## config.mk

```make
export PLATFORM = ihp-sg13g2
export DESIGN_NAME = pipeline_fetch_queue
export DESIGN_NICKNAME = d
export VERILOG_FILES = /design/src/rtl/pipeline_fetch_queue.sv
export SDC_FILE = /design/constraint.sdc
export NUM_CORES = 1
export LEC_CHECK = 0
export BUFFER_PORTS_ARGS = -buffer_cell sg13g2_buf_2
export CAP_MARGIN = 40
export CORE_ASPECT_RATIO = 0.8
export CORE_UTILIZATION = 54
export DETAILED_ROUTE_END_ITERATION = 16
export HOLD_SLACK_MARGIN = 0.15
export PLACE_DENSITY = 0.87
export SYNTH_ARGS = -nofsm -noshare
export SYNTH_HDL_FRONTEND = slang
export SYNTH_SLANG_ARGS = --single-unit
export TNS_END_PERCENT = 50
```

## constraint.sdc

```tcl
create_clock -name clock -period 1.5 [get_ports clock]
set_input_delay 0.15 -clock clock [delete_from_list [all_inputs] [get_ports clock]]
set_output_delay 0.15 -clock clock [all_outputs]
set_load 0.01 [all_outputs]
```

## src/rtl/pipeline_fetch_queue.sv

```systemverilog
// pipeline_fetch_queue
// Producing end of the fetch->decode interface. Issues in-order word reads to
// instruction memory, buffers the returned words in a small prefetch queue and
// presents one instruction per cycle to decode. Handles the decode redirect
// (including the MIPS branch delay slot) and tags every instruction with a
// 1-bit fetch epoch so stale responses and hazard logic can tell streams apart.
//
// Ports
//   clock, reset          single clock; synchronous active-high reset
//   stallOnDecode         decode cannot accept; output register holds
//   jumpEnabled/jumpValue redirect request and target PC from decode
//   imemReq*              read request channel (valid/ready, word address)
//   imemResp*             read data, returned strictly in request order
//   fetch*                presented instruction: PC, epoch, word, bubble flag
module pipeline_fetch_queue #(
    parameter int          QUEUE_DEPTH = 4,
    parameter logic [31:0] RESET_PC    = 32'h0000_3000
) (
    input  logic        clock,
    input  logic        reset,
    input  logic        stallOnDecode,
    input  logic        jumpEnabled,
    input  logic [31:0] jumpValue,
    output logic        imemReqValid,
    input  logic        imemReqReady,
    output logic [31:0] imemReqAddress,
    input  logic        imemRespValid,
    input  logic [31:0] imemRespData,
    output logic [31:0] fetchProgramCounter,
    output logic        fetchChangedTimes,
    output logic [31:0] fetchInstruction,
    output logic        fetchBubbled
);

    localparam int PTR_W = $clog2(QUEUE_DEPTH);
    localparam int CNT_W = PTR_W + 1;
    localparam logic [CNT_W-1:0] CNT_ONE   = CNT_W'(1'b1);
    localparam logic [PTR_W-1:0] PTR_ONE   = PTR_W'(1'b1);
    localparam logic [CNT_W:0]   CREDIT_MAX = (CNT_W + 1)'(QUEUE_DEPTH);

    typedef enum logic [0:0] {
        NORMAL     = 1'b0,
        DELAY_SLOT = 1'b1
    } fetchState_t;

    fetchState_t      state_r;
    logic [31:0]      fetchPc_r;
    logic [31:0]      pendingTarget_r;
    logic             epoch_r;
    logic [CNT_W-1:0] inFlight_r;
    logic [CNT_W-1:0] queueCount_r;
    logic [PTR_W-1:0] qHead_r;
    logic [PTR_W-1:0] qTail_r;
    logic [PTR_W-1:0] tagWr_r;
    logic [PTR_W-1:0] tagRd_r;

    // Storage carries no reset: validity is tracked by the counters/pointers.
    logic [31:0] qPc_r      [QUEUE_DEPTH];
    logic        qEpoch_r   [QUEUE_DEPTH];
    logic [31:0] qData_r    [QUEUE_DEPTH];
    logic        tagEpoch_r [QUEUE_DEPTH];
    logic [31:0] tagPc_r    [QUEUE_DEPTH];

    logic [31:0] outPc_r;
    logic        outChanged_r;
    logic [31:0] outInstr_r;
    logic        outBubbled_r;

    logic        reqValid_s;
    logic        issueFire_s;
    logic        respFire_s;
    logic        respMatch_s;
    logic        queueNonEmpty_s;
    logic        loadHead_s;
    logic        loadBubble_s;
    logic        redirect_s;
    logic        enterDelay_s;
    logic [31:0] redirectTarget_s;
    logic        pushQueue_s;

    // Credit check: requests in flight plus buffered words never exceed the queue depth.
    always_comb begin
        reqValid_s  = !reset &&
                      (({1'b0, inFlight_r} + {1'b0, queueCount_r}) < CREDIT_MAX);
        issueFire_s = reqValid_s && imemReqReady;
        // Responses with nothing outstanding belong to a pre-reset stream.
        respFire_s  = imemRespValid && (inFlight_r != '0);
        respMatch_s = respFire_s && (tagEpoch_r[tagRd_r] == epoch_r);
        queueNonEmpty_s = (queueCount_r != '0);
    end

    // Output/redirect decision for this cycle.
    always_comb begin
        loadHead_s       = 1'b0;
        loadBubble_s     = 1'b0;
        redirect_s       = 1'b0;
        enterDelay_s     = 1'b0;
        redirectTarget_s = pendingTarget_r;
        case (state_r)
            NORMAL: begin
                if (stallOnDecode) begin
                    loadHead_s = 1'b0;
                end else if (jumpEnabled) begin
                    if (queueNonEmpty_s) begin
                        // Head is the delay slot; the rest of the queue is wrong-path.
                        loadHead_s       = 1'b1;
                        redirect_s       = 1'b1;
                        redirectTarget_s = jumpValue;
                    end else begin
                        // Delay slot not fetched yet: remember the target and wait for it.
                        loadBubble_s = 1'b1;
                        enterDelay_s = 1'b1;
                    end
                end else if (queueNonEmpty_s) begin
                    loadHead_s = 1'b1;
                end else begin
                    loadBubble_s = 1'b1;
                end
            end
            DELAY_SLOT: begin
                if (!stallOnDecode && queueNonEmpty_s) begin
                    loadHead_s       = 1'b1;
                    redirect_s       = 1'b1;
                    redirectTarget_s = pendingTarget_r;
                end else if (!stallOnDecode) begin
                    loadBubble_s = 1'b1;
                end else begin
                    loadHead_s = 1'b0;
                end
            end
            default: begin
                loadBubble_s = 1'b1;
            end
        endcase
        // A word arriving during a redirect belongs to the abandoned path.
        pushQueue_s = respMatch_s && !redirect_s;
    end

    // Control state, counters and pointers.
    always_ff @(posedge clock) begin
        if (reset) begin
            state_r         <= NORMAL;
            fetchPc_r       <= RESET_PC;
            pendingTarget_r <= RESET_PC;
            epoch_r         <= 1'b0;
            inFlight_r      <= '0;
            queueCount_r    <= '0;
            qHead_r         <= '0;
            qTail_r         <= '0;
            tagWr_r         <= '0;
            tagRd_r         <= '0;
        end else begin
            if (redirect_s) begin
                fetchPc_r <= redirectTarget_s;
                epoch_r   <= ~epoch_r;
                state_r   <= NORMAL;
            end else if (issueFire_s) begin
                fetchPc_r <= fetchPc_r + 32'd4;
            end
            if (enterDelay_s) begin
                state_r         <= DELAY_SLOT;
                pendingTarget_r <= jumpValue;
            end
            case ({issueFire_s, respFire_s})
                2'b10:   inFlight_r <= inFlight_r + CNT_ONE;
                2'b01:   inFlight_r <= inFlight_r - CNT_ONE;
                default: inFlight_r <= inFlight_r;
            endcase
            if (issueFire_s) tagWr_r <= tagWr_r + PTR_ONE;
            if (respFire_s)  tagRd_r <= tagRd_r + PTR_ONE;
            if (redirect_s) begin
                queueCount_r <= '0;
                qHead_r      <= '0;
                qTail_r      <= '0;
            end else begin
                if (pushQueue_s) qTail_r <= qTail_r + PTR_ONE;
                if (loadHead_s)  qHead_r <= qHead_r + PTR_ONE;
                case ({pushQueue_s, loadHead_s})
                    2'b10:   queueCount_r <= queueCount_r + CNT_ONE;
                    2'b01:   queueCount_r <= queueCount_r - CNT_ONE;
                    default: queueCount_r <= queueCount_r;
                endcase
            end
        end
    end

    // Request tag/PC FIFO and prefetch queue storage.
    always_ff @(posedge clock) begin
        if (issueFire_s) begin
            tagEpoch_r[tagWr_r] <= epoch_r;
            tagPc_r[tagWr_r]    <= fetchPc_r;
        end
        if (pushQueue_s) begin
            qPc_r[qTail_r]    <= tagPc_r[tagRd_r];
            qEpoch_r[qTail_r] <= tagEpoch_r[tagRd_r];
            qData_r[qTail_r]  <= imemRespData;
        end
    end

    // Output register towards decode; a bubble keeps the previous PC.
    always_ff @(posedge clock) begin
        if (reset) begin
            outPc_r      <= RESET_PC;
            outChanged_r <= 1'b0;
            outInstr_r   <= 32'h0;
            outBubbled_r <= 1'b1;
        end else if (loadHead_s) begin
            outPc_r      <= qPc_r[qHead_r];
            outChanged_r <= qEpoch_r[qHead_r];
            outInstr_r   <= qData_r[qHead_r];
            outBubbled_r <= 1'b0;
        end else if (loadBubble_s) begin
            outChanged_r <= epoch_r;
            outInstr_r   <= 32'h0;
            outBubbled_r <= 1'b1;
        end else begin
            outBubbled_r <= outBubbled_r;
        end
    end

    assign imemReqValid        = reqValid_s;
    assign imemReqAddress      = fetchPc_r;
    assign fetchProgramCounter = outPc_r;
    assign fetchChangedTimes   = outChanged_r;
    assign fetchInstruction    = outInstr_r;
    assign fetchBubbled        = outBubbled_r;

endmodule

```

==> run metrics, run 1 <==
status=finished with violations; failing checks=fanout limit, setup timing; pre-CTS WS=-0.05204 ns; Int Pwr=~0.034 W; CTS sink cnt=around 540; Final WS setup=-0.04639 ns; sw frac=around 18%; drt pass-1 iters=5; Critical Path RT=1.70 ns; layout net count=between 2,000 and 3,000; Top cell by count, worst path=buf_8; die area=around 110,000 um2; fin. max-slew vios=0; Final Wtd Congestion=between 0.5 and 0.6; Yosys cell types=41; IO Pins=between 150 and 200; #FFs+latches synth=about 540; Setup Skew=about 0.011 ns; DR WL Metal3=approximately 38,000 um; initial core utilization=~55%; max-fanout violation count=1; crit path max fanout=8; synthesized instance count=1,839; dpl cell area=between 50,000 and 60,000 um2; critical path buffer and inverter count=2; upper clock frequency limit=between 0.6 and 0.7 GHz; vias in the first global route=17,861; Congestion Overflow GR=0; Worst-path clk slew=0.02 ns; fill cell count=3,269; TritonCTS Buffers=85; Layout area overhead=25.60%; layout cell share with drive strength beyond 1=14.67%; Die Wd=approximately 360 um; DRC=0; top cells by count, synth=542 x dfrbpq_1, 389 x mux2_1, 151 x nand2_1; final wirelength=about 90,000 um; via count=17,030; Crit Path Category=register to register; Cell Area, Synth=~46,000 um2; CP Launch Type=register; cell with the most instances after synthesis=dfrbpq_1; NetSw=about 0.0073 W; period utilization=103.1%; CTS tree=built; Crit path depth=8; antenna violations before repair=0; first-pass GRT wire length=~140,000 um; Pwr Density=about 720 nW/um2; n_taps=0; later-pin clock latency in the skew report=approximately 0.33 ns; Die H=roughly 300 um; gr usage total=around 11%; core area=~84,000 um2; Slew @ Worst Pin=roughly 0.40 ns; crit-path cells=mux4_1 -> xnor2_1 -> and3_2 -> nand2_2 -> nor2_2 -> buf_8 -> buf_8 -> mux2_1; pin count of the biggest net entering global routing=17; average cell area after synthesis=24.89 um2; Row Count=68; worst hold-check path type=input pin to register; share of the core filled with cells=around 70%; ANT cells=0; fin area=57,480 um2; top cells by area, synth=dfrbpq_1 58%, mux2_1 15%, mux4_1 8.2%, nand2_1 2.4%, a21oi_1 2.0%; Max Cap Violations=0; Comb pwr share=between 10% and 20%; routed len/inst=around 32 um; endpoints failing setup=100; Seq/Total Area, Yosys=about three fifths; CP max-delay cell=mux4_1; Port Buffers=168; Most used DFF post-synth=dfrbpq_1; Metal2 wire length=~50,000 um; Clk pwr share=between 30% and 40%; vias per cell=approximately 6.1; worst vdd ir=~9.6 mV; hpwl dp=64,720 um; hold violation count in the final report=0; CTS H-tree depth=4; Slew HR=between 80% and 90%; reg2reg path depth=8; RSZ-0062 raised after global routing=true; Data arrival, critical path=about 1.8 ns; WHS Path Cells=5; largest stage delay on the critical path=0.26 ns; Max Root-Sink Buffers=3; clock root buffer=buf_16; delay-heaviest family, CP=simple AND/OR/NAND/NOR gates; area of the multi-input gates=approximately 16,000 um2; Ys Warns=1; register area=about 27,000 um2; ANT nets after route=0; Reg power frac=between 50 and 60%; Metal4 routed WL=approximately 2800 um; Critical Path End Type=register; Synth area leader=dfrbpq_1; initial DRC count=966; share of Yosys cell area claimed by the top area cell type=58.02%; Final min period=between 1.5 and 2 ns; Leak=roughly 2100 nW
-- path summary, 6_finish.rpt --
kind                            from                      end  slack [ns]
min reg2reg  fetchProgramCounter[19]  fetchProgramCounter[19]        0.29
min                     imemReqReady               tagWr_r[0]        0.23
max reg2reg                 register             qPc_r[1][13]       -0.05
max                         register             qPc_r[1][13]       -0.05
-- layout by cell type (no fill, tap or decap), types with 3 or more instances in the layout --
cell           instances
a21oi_1              101
a21o_1                19
nand3b_1               4
nor2_1                81
dfrbpq_1             540
nor4_2                 3
o21ai_1               26
nor2b_1               24
nor3_1                21
a221oi_1               7
or2_1                 13
a22oi_1               54
tiehi                542
mux2_1               389
buf_16               111
nor3_2                 5
nor2_2                 4
dlygate4sd3_1         67
buf_1                161
and3_2                 4
buf_4                 33
nor4_1                 3
and2_1                 8
inv_1                 12
nand4_1               14
xor2_1                12
mux4_1                98
buf_8                 35
nand3_1               21
nand2b_1               5
nand2_1              151
xnor2_1               12
buf_2                209
or3_1                  6
-- sequential cells by signal, summed over array words and instances (netlist names), 3 cells and up, named ones only --
name,count
fetchInstruction,32
fetchProgramCounter,32
imemReqAddress,32
inFlight_r,3
pendingTarget_r,32
qData_r,128
qEpoch_r,4
qPc_r,128
queueCount_r,3
tagEpoch_r,4
tagPc_r,128
-- cell families after synthesis --
logic type	Yosys count	share of synthesized area, %
flops	542	58.02
mux	487	23.58
simple gates	376	6.906
compound gates	207	4.547
buf+inv	202	6.169
xor+xnor	24	0.7612
other cells	1	0.01586
-- power by group through the flow --
stage | clock [W] | combinational [W] | sequential [W]
after floorplan | 0 | 0.00388 | 0.0223
after global placement | 0 | 0.00478 | 0.0225
after detailed placement | 0 | 0.00492 | 0.0226
after CTS | 0.0139 | 0.00509 | 0.0224
after global routing | 0.0144 | 0.00566 | 0.0226
final | 0.0138 | 0.00531 | 0.0225
-- per-layer routing --
metal	GRT usage, %	vias to the layer above	part of all wire (%)
Metal5	0	-	0
Metal4	0.2963	0	3.1
Metal3	16.67	434	42
Metal2	27.04	8091	55
Metal1	-	8505	-
-- worst reg2reg max path: stages, from the launching register on --
cell and delay [ns]:
dfrbpq_2 0.19, mux4_1 0.26, xnor2_1 0.13, and3_2 0.20, nand2_2 0.09, nor2_2 0.15, buf_8 0.14, buf_8 0.11
mux2_1 0.17
-- cell type report --
cell class,count,share of cell area (%)
Clock buffer,97,7.654
Clock inverter,1,0.01263
Inverter,13,0.1263
Sequential cell,542,46.20
Multi-Input combinational cell,1094,28.56
Timing Repair Buffer,519,10.61
Tie cell,542,6.843
-- metrics by stage --
stage	cells	TNS, ns	hold WS, ns	total power (W)
4_1_cts	2783	-0.04759	0.01177	0.04139
3_3_place_gp	2615	-0.1135	0.2724	0.02727
5_1_grt	2808	-11.45	0.2039	0.04264
6_report	2808	-1.720	0.2264	0.04159
2_1_floorplan	2380	-1.537	0.2558	0.02619
3_5_place_dp	2615	-0.6538	0.2805	0.02749
-- timing repair --
item                                    in CTS  in global routing
hold buffers                                66                  1
endpoints found under the setup margin      72                323
gates resized for setup                      9                 91
gates cloned                                 0                  0
endpoints found under the hold margin      180                  4
setup buffers                                4                 25
pin swaps                                    2                 12
(Power assumes the default switching activity.)
==> run 2, diff against run 1 <==
- clock period: 1.5 -> 1.4 ns (I/O delays scaled with it)
==> run metrics, run 2 (same netlist as run 1, synthesis figures left out) <==
status=finished with violations; failing checks=fanout limit, setup timing; initial DRC count=963; Max Cap Violations=0; ANT nets after route=0; biggest regs=qData_r (128), qPc_r (128), tagPc_r (128); CP max-delay cell=mux4_1; crit-path cells=mux4_1 -> xnor2_1 -> and3_2 -> nand3b_1 -> buf_4 -> buf_16 -> buf_8 -> buf_16 -> mux2_1; hold violation count in the final report=0; drt pass-1 iters=5; vias per cell=between 6 and 7; largest stage delay on the critical path=0.24 ns; crit path max fanout=8; initial core utilization=around 55%; layout cell share with drive strength beyond 1=15.94%; Comb pwr share=roughly an eighth; Die H=roughly 300 um; Congestion Overflow GR=0; Crit Path Category=register to register; vias in the first global route=approximately 18,000; Row Count=approximately 70; Port Buffers=between 150 and 200; Pwr Density=approximately 760 nW/um2; reg2reg path depth=9; worst hold-check path type=input pin to register; Reg power frac=a little over half; TritonCTS Buffers=85; Leak=approximately 2100 nW; pre-CTS WS=-0.1321 ns; Int Pwr=between 0.03 and 0.04 W; NetSw=just over 0.008 W; max-fanout violation count=1; via count=17,391; final wirelength=~95,000 um; Critical Path RT=1.60 ns; CTS H-tree depth=4; period utilization=111.4%; dpl cell area=slightly above 50,000 um2; hold_sp=imemReqReady; share of the core filled with cells=between 70% and 80%; Total Power=roughly 0.045 W; Top cell by count, worst path=buf_16; Max Root-Sink Buffers=3; CP Launch Type=register; Setup Skew=0.01052 ns; sw frac=between 10% and 20%; gr usage total=10.70%; Final min period=about 1.6 ns; hold endpoint=tagWr_r[0]; Final WS setup=-0.1598 ns; upper clock frequency limit=0.6411 GHz; routed len/inst=roughly 33 um; endpoints failing setup=roughly 260; Critical Path End Type=register; Fin Hold WS=between 0.2 and 0.3 ns; Worst-path clk slew=approximately 0.020 ns; Layout area overhead=28.80%; antenna violations before repair=0; clock root buffer=buf_16; worst reg2reg path endpoint=qPc_r[2][8]; fin area=roughly 60,000 um2; later-pin clock latency in the skew report=0.32 ns; die area=roughly 110,000 um2; ANT cells=0; IO Pins=about 170; Final Wtd Congestion=between 0.5 and 0.6; CTS tree=built; most frequent cells in the layout=542 x tiehi, 535 x dfrbpq_1, 389 x mux2_1, 206 x buf_2, 179 x buf_1; worst vdd ir=10.45 mV; core area=83,530 um2; first-pass GRT wire length=approximately 140,000 um; pin count of the biggest net entering global routing=17; R2R Setup Slk=-0.16 ns; DRC=0; Clk pwr share=roughly a third; CTS sink cnt=approximately 540; Data arrival, critical path=~1.8 ns; fin. max-slew vios=0; Die Wd=360.5 um; WHS Path Cells=5; layout net count=2,908; commonest non-fill, non-tap cell in the layout=tiehi; n_taps=0; Slew @ Worst Pin=approximately 0.33 ns; hpwl dp=approximately 65,000 um; RSZ-0062 raised after global routing=true; Slew HR=just under 90%
run 2: timing repair:
item	in CTS	in global routing
hold buffers	66	0
resized for setup	62	111
endpoints found under the hold margin	174	0
setup endpoints to repair	276	436
pin swaps	12	28
setup buffers	16	38
run 2: how the worst max path moves through the flow:
stage                     start            endpoint  slack (ns)  depth (start not counted)
global route           register         qPc_r[2][8]       -0.24                          9
global placement       register      qData_r[2][10]       -0.08                          7
CTS                    register         qPc_r[2][6]       -0.04                          9
finish                 register         qPc_r[2][8]       -0.16                          9
detailed placement  jumpEnabled  imemReqAddress[23]       -0.13                          8
floorplan              register        qPc_r[1][12]       -0.13                         11
run 2: metal layers:
metal / wire [um] / GRT usage (%)
Metal2: 51840 / 26.83
Metal3: 39820 / 16.84
Metal4: 2860 / 0.1106
Metal5: 55 / 0
run 2: cell type report:
type / count / area, um2
clock buffers: 97 / 4400
clock inverters: 1 / 7.258
fillers: 3153 / 24580
inverters: 13 / 72.58
multi-input cells: 1094 / 16490
flip-flops and latches: 542 / 26560
tie cells: 542 / 3934
repair buffers: 560 / 7483
run 2: per-stage QoR:
step / cells / TNS [ns]
after CTS: 2815 / -1.570
after detailed placement: 2635 / -8.142
after global placement: 2635 / -3.396
after floorplan: 2380 / -15.13
final: 2849 / -20.15
after global routing: 2849 / -46.81
run 2: critical path: cells and delay by family, from the launching register on:
family / cells / cell delay [ns]
and+or+nand+nor: 2 / 0.35
xor gates and xnor gates: 1 / 0.13
buffers and inverters: 4 / 0.37
DFF: 1 / 0.19
muxes: 2 / 0.38
run 2: power by group through the flow:
| stage | clock, W | combinational [W] | sequential, W |
|---|---|---|---|
| final | 0.0149 | 0.00593 | 0.0241 |
| after global routing | 0.0156 | 0.00629 | 0.0242 |
| after floorplan | 0 | 0.00416 | 0.0239 |
| after CTS | 0.0149 | 0.00562 | 0.0240 |
| after global placement | 0 | 0.00519 | 0.0241 |
| after detailed placement | 0 | 0.00532 | 0.0242 |
==> run 3, diff against run 2 <==
- GPL_TIMING_DRIVEN: not set -> 0
==> run metrics, run 3 (same netlist as run 1, synthesis figures left out) <==
endpoints failing setup=just over 500; sw frac=about a fifth; Comb pwr share=around 15%; status=finished with violations; Fin Hold WS=between 0.2 and 0.3 ns; ANT nets after route=0; hold_sp=jumpEnabled; Die H=295.4 um; layout cell share with drive strength beyond 1=around a fifth; RSZ-0062 raised after global routing=true; CP Capture Point=qData_r[1][13]; Slew HR=roughly 77%; initial DRC count=1,521; Layout area overhead=35.00%; fin. max-slew vios=0; R2R Setup Slk=-0.35 ns; TNS Setup=-105.56 ns; Reg power frac=between 50 and 60%; worst hold-check path type=input pin to register; routed len/inst=approximately 40 um; Final min period=1.746 ns; failing checks=fanout limit, setup timing; vias per cell=~6.5; pre-CTS WS=-1.299 ns; Metal4 routed WL=approximately 7600 um; CTS H-tree depth=4; most frequent cells in the layout=542 x tiehi, 532 x dfrbpq_1, 389 x mux2_1, 228 x buf_2, 187 x buf_16; Slew @ Worst Pin=0.5793 ns; Final WS setup=-0.3462 ns; final wirelength=approximately 110,000 um; gr usage total=13.04%; vias in the first global route=~19,000; core area=83,530 um2; drt pass-1 iters=5; TritonCTS Buffers=85; NetSw=0.008603 W; worst reg2reg path endpoint=qData_r[1][13]; later-pin clock latency in the skew report=0.33 ns; Critical Path End Type=register; clock root buffer=buf_16; Final Wtd Congestion=between 0.5 and 0.6; Critical Path RT=about 1.6 ns; die area=approximately 110,000 um2; Max Root-Sink Buffers=3; period utilization=124.7%; crit path max fanout=8; layout net count=approximately 3,000; Setup Skew=0.01264 ns; Leak=roughly 2000 nW; Metal2 wire length=roughly 58,000 um; WHS Path Cells=6; Pwr Density=745.4 nW/um2; reg2reg path depth=12; CTS tree=built; ANT cells=0; Clk pwr share=around a third; Port Buffers=165; Int Pwr=~0.037 W; biggest regs=qData_r (128), qPc_r (128), tagPc_r (128); DRC=0; pin count of the biggest net entering global routing=17; Max Cap Violations=0; Worst-path clk slew=around 0.020 ns; Data arrival, critical path=~1.9 ns; via count=19,018; first-pass GRT wire length=159,500 um; DR WL Metal3=46,770 um; Row Count=between 60 and 70; Total Power=roughly 0.046 W; initial core utilization=between 50% and 60%; antenna violations before repair=0; CTS sink cnt=between 500 and 600; CP Launch Type=register; max-fanout violation count=1; hold violation count in the final report=0; hpwl dp=around 74,000 um; Crit Path Category=register to register; IO Pins=between 150 and 200; commonest non-fill, non-tap cell in the layout=tiehi; Congestion Overflow GR=0; n_taps=0; worst vdd ir=12.46 mV; upper clock frequency limit=roughly 0.57 GHz; Die Wd=360.5 um
[run 3: changes by cell type in the layout (fill, tap and decap cells not counted), moves of 3 or more]
| cell | delta |
|---|---|
| a21oi_1 | -11 |
| a21oi_2 | +11 |
| buf_1 | -40 |
| buf_16 | +49 |
| buf_2 | +22 |
| buf_8 | +21 |
| dfrbpq_1 | -3 |
| dfrbpq_2 | +3 |
| nand2_1 | -8 |
| nand2_2 | +8 |
| nor2_1 | -8 |
| nor2_2 | +8 |
[run 3: critical path: stages, from the launching register on]
cell and delay (ns):
dfrbpq_2 0.20, buf_16 0.07, mux4_1 0.25, xnor2_1 0.14, and3_2 0.18, buf_8 0.08, nand2_2 0.05, nor2_2 0.12
buf_16 0.11, buf_16 0.09, buf_16 0.08, buf_16 0.08, mux2_1 0.17
[run 3: power by group through the flow]
| stage | registers, W | clock network [W] | logic (W) |
|---|---|---|---|
| 6_report | 0.0240 | 0.0150 | 0.00699 |
| 4_1_cts | 0.0240 | 0.0148 | 0.00655 |
| 3_3_place_gp | 0.0240 | 0 | 0.00527 |
| 3_5_place_dp | 0.0241 | 0 | 0.00561 |
| 5_1_grt | 0.0241 | 0.0155 | 0.00734 |
| 2_1_floorplan | 0.0239 | 0 | 0.00416 |
[run 3: per-layer routing]
metal	vias up	global-route usage, %	part of all wire [%]
Metal1	8732	-	-
Metal2	9200	32.84	51
Metal3	995	19.91	41
Metal4	91	0.7468	6.8
Metal5	-	0	0.51
[run 3: final cells by class]
class	count	area [um2]
sequential	542	26570
buffer	173	2843
tie	542	3934
timing repair buffer	446	7372
clock buffer	97	4400
multi-input combinational	1094	16580
inverter	13	78.02
clock inverter	1	7.258
fill	2808	21740
[run 3: how the worst min path moves through the flow]
stage	slack (ns)	endpoint
after global placement	0.27	tagPc_r[2][23]
after floorplan	0.25	pendingTarget_r[0]
after global routing	0.24	imemReqAddress[2]
final	0.25	imemReqAddress[2]
after CTS	0.18	imemReqAddress[2]
after detailed placement	0.28	tagPc_r[2][23]
[run 3: what timing repair did]
action	CTS	global route
resized for setup	349	121
hold buffers	68	0
setup buffers	59	35
endpoints found under the setup margin	513	519
hold endpoints to repair	173	0
pin swaps	19	22
[run 3: stage by stage]
stage / area [um2] / util [%] / instances
finish: 61790 / 73.97 / 2908
floorplan: 49690 / - / 2380
CTS: 61120 / 73.17 / 2888
detailed placement: 52080 / 62.36 / 2668
global placement: 51190 / 61.29 / 2545
global route: 61790 / 73.97 / 2908
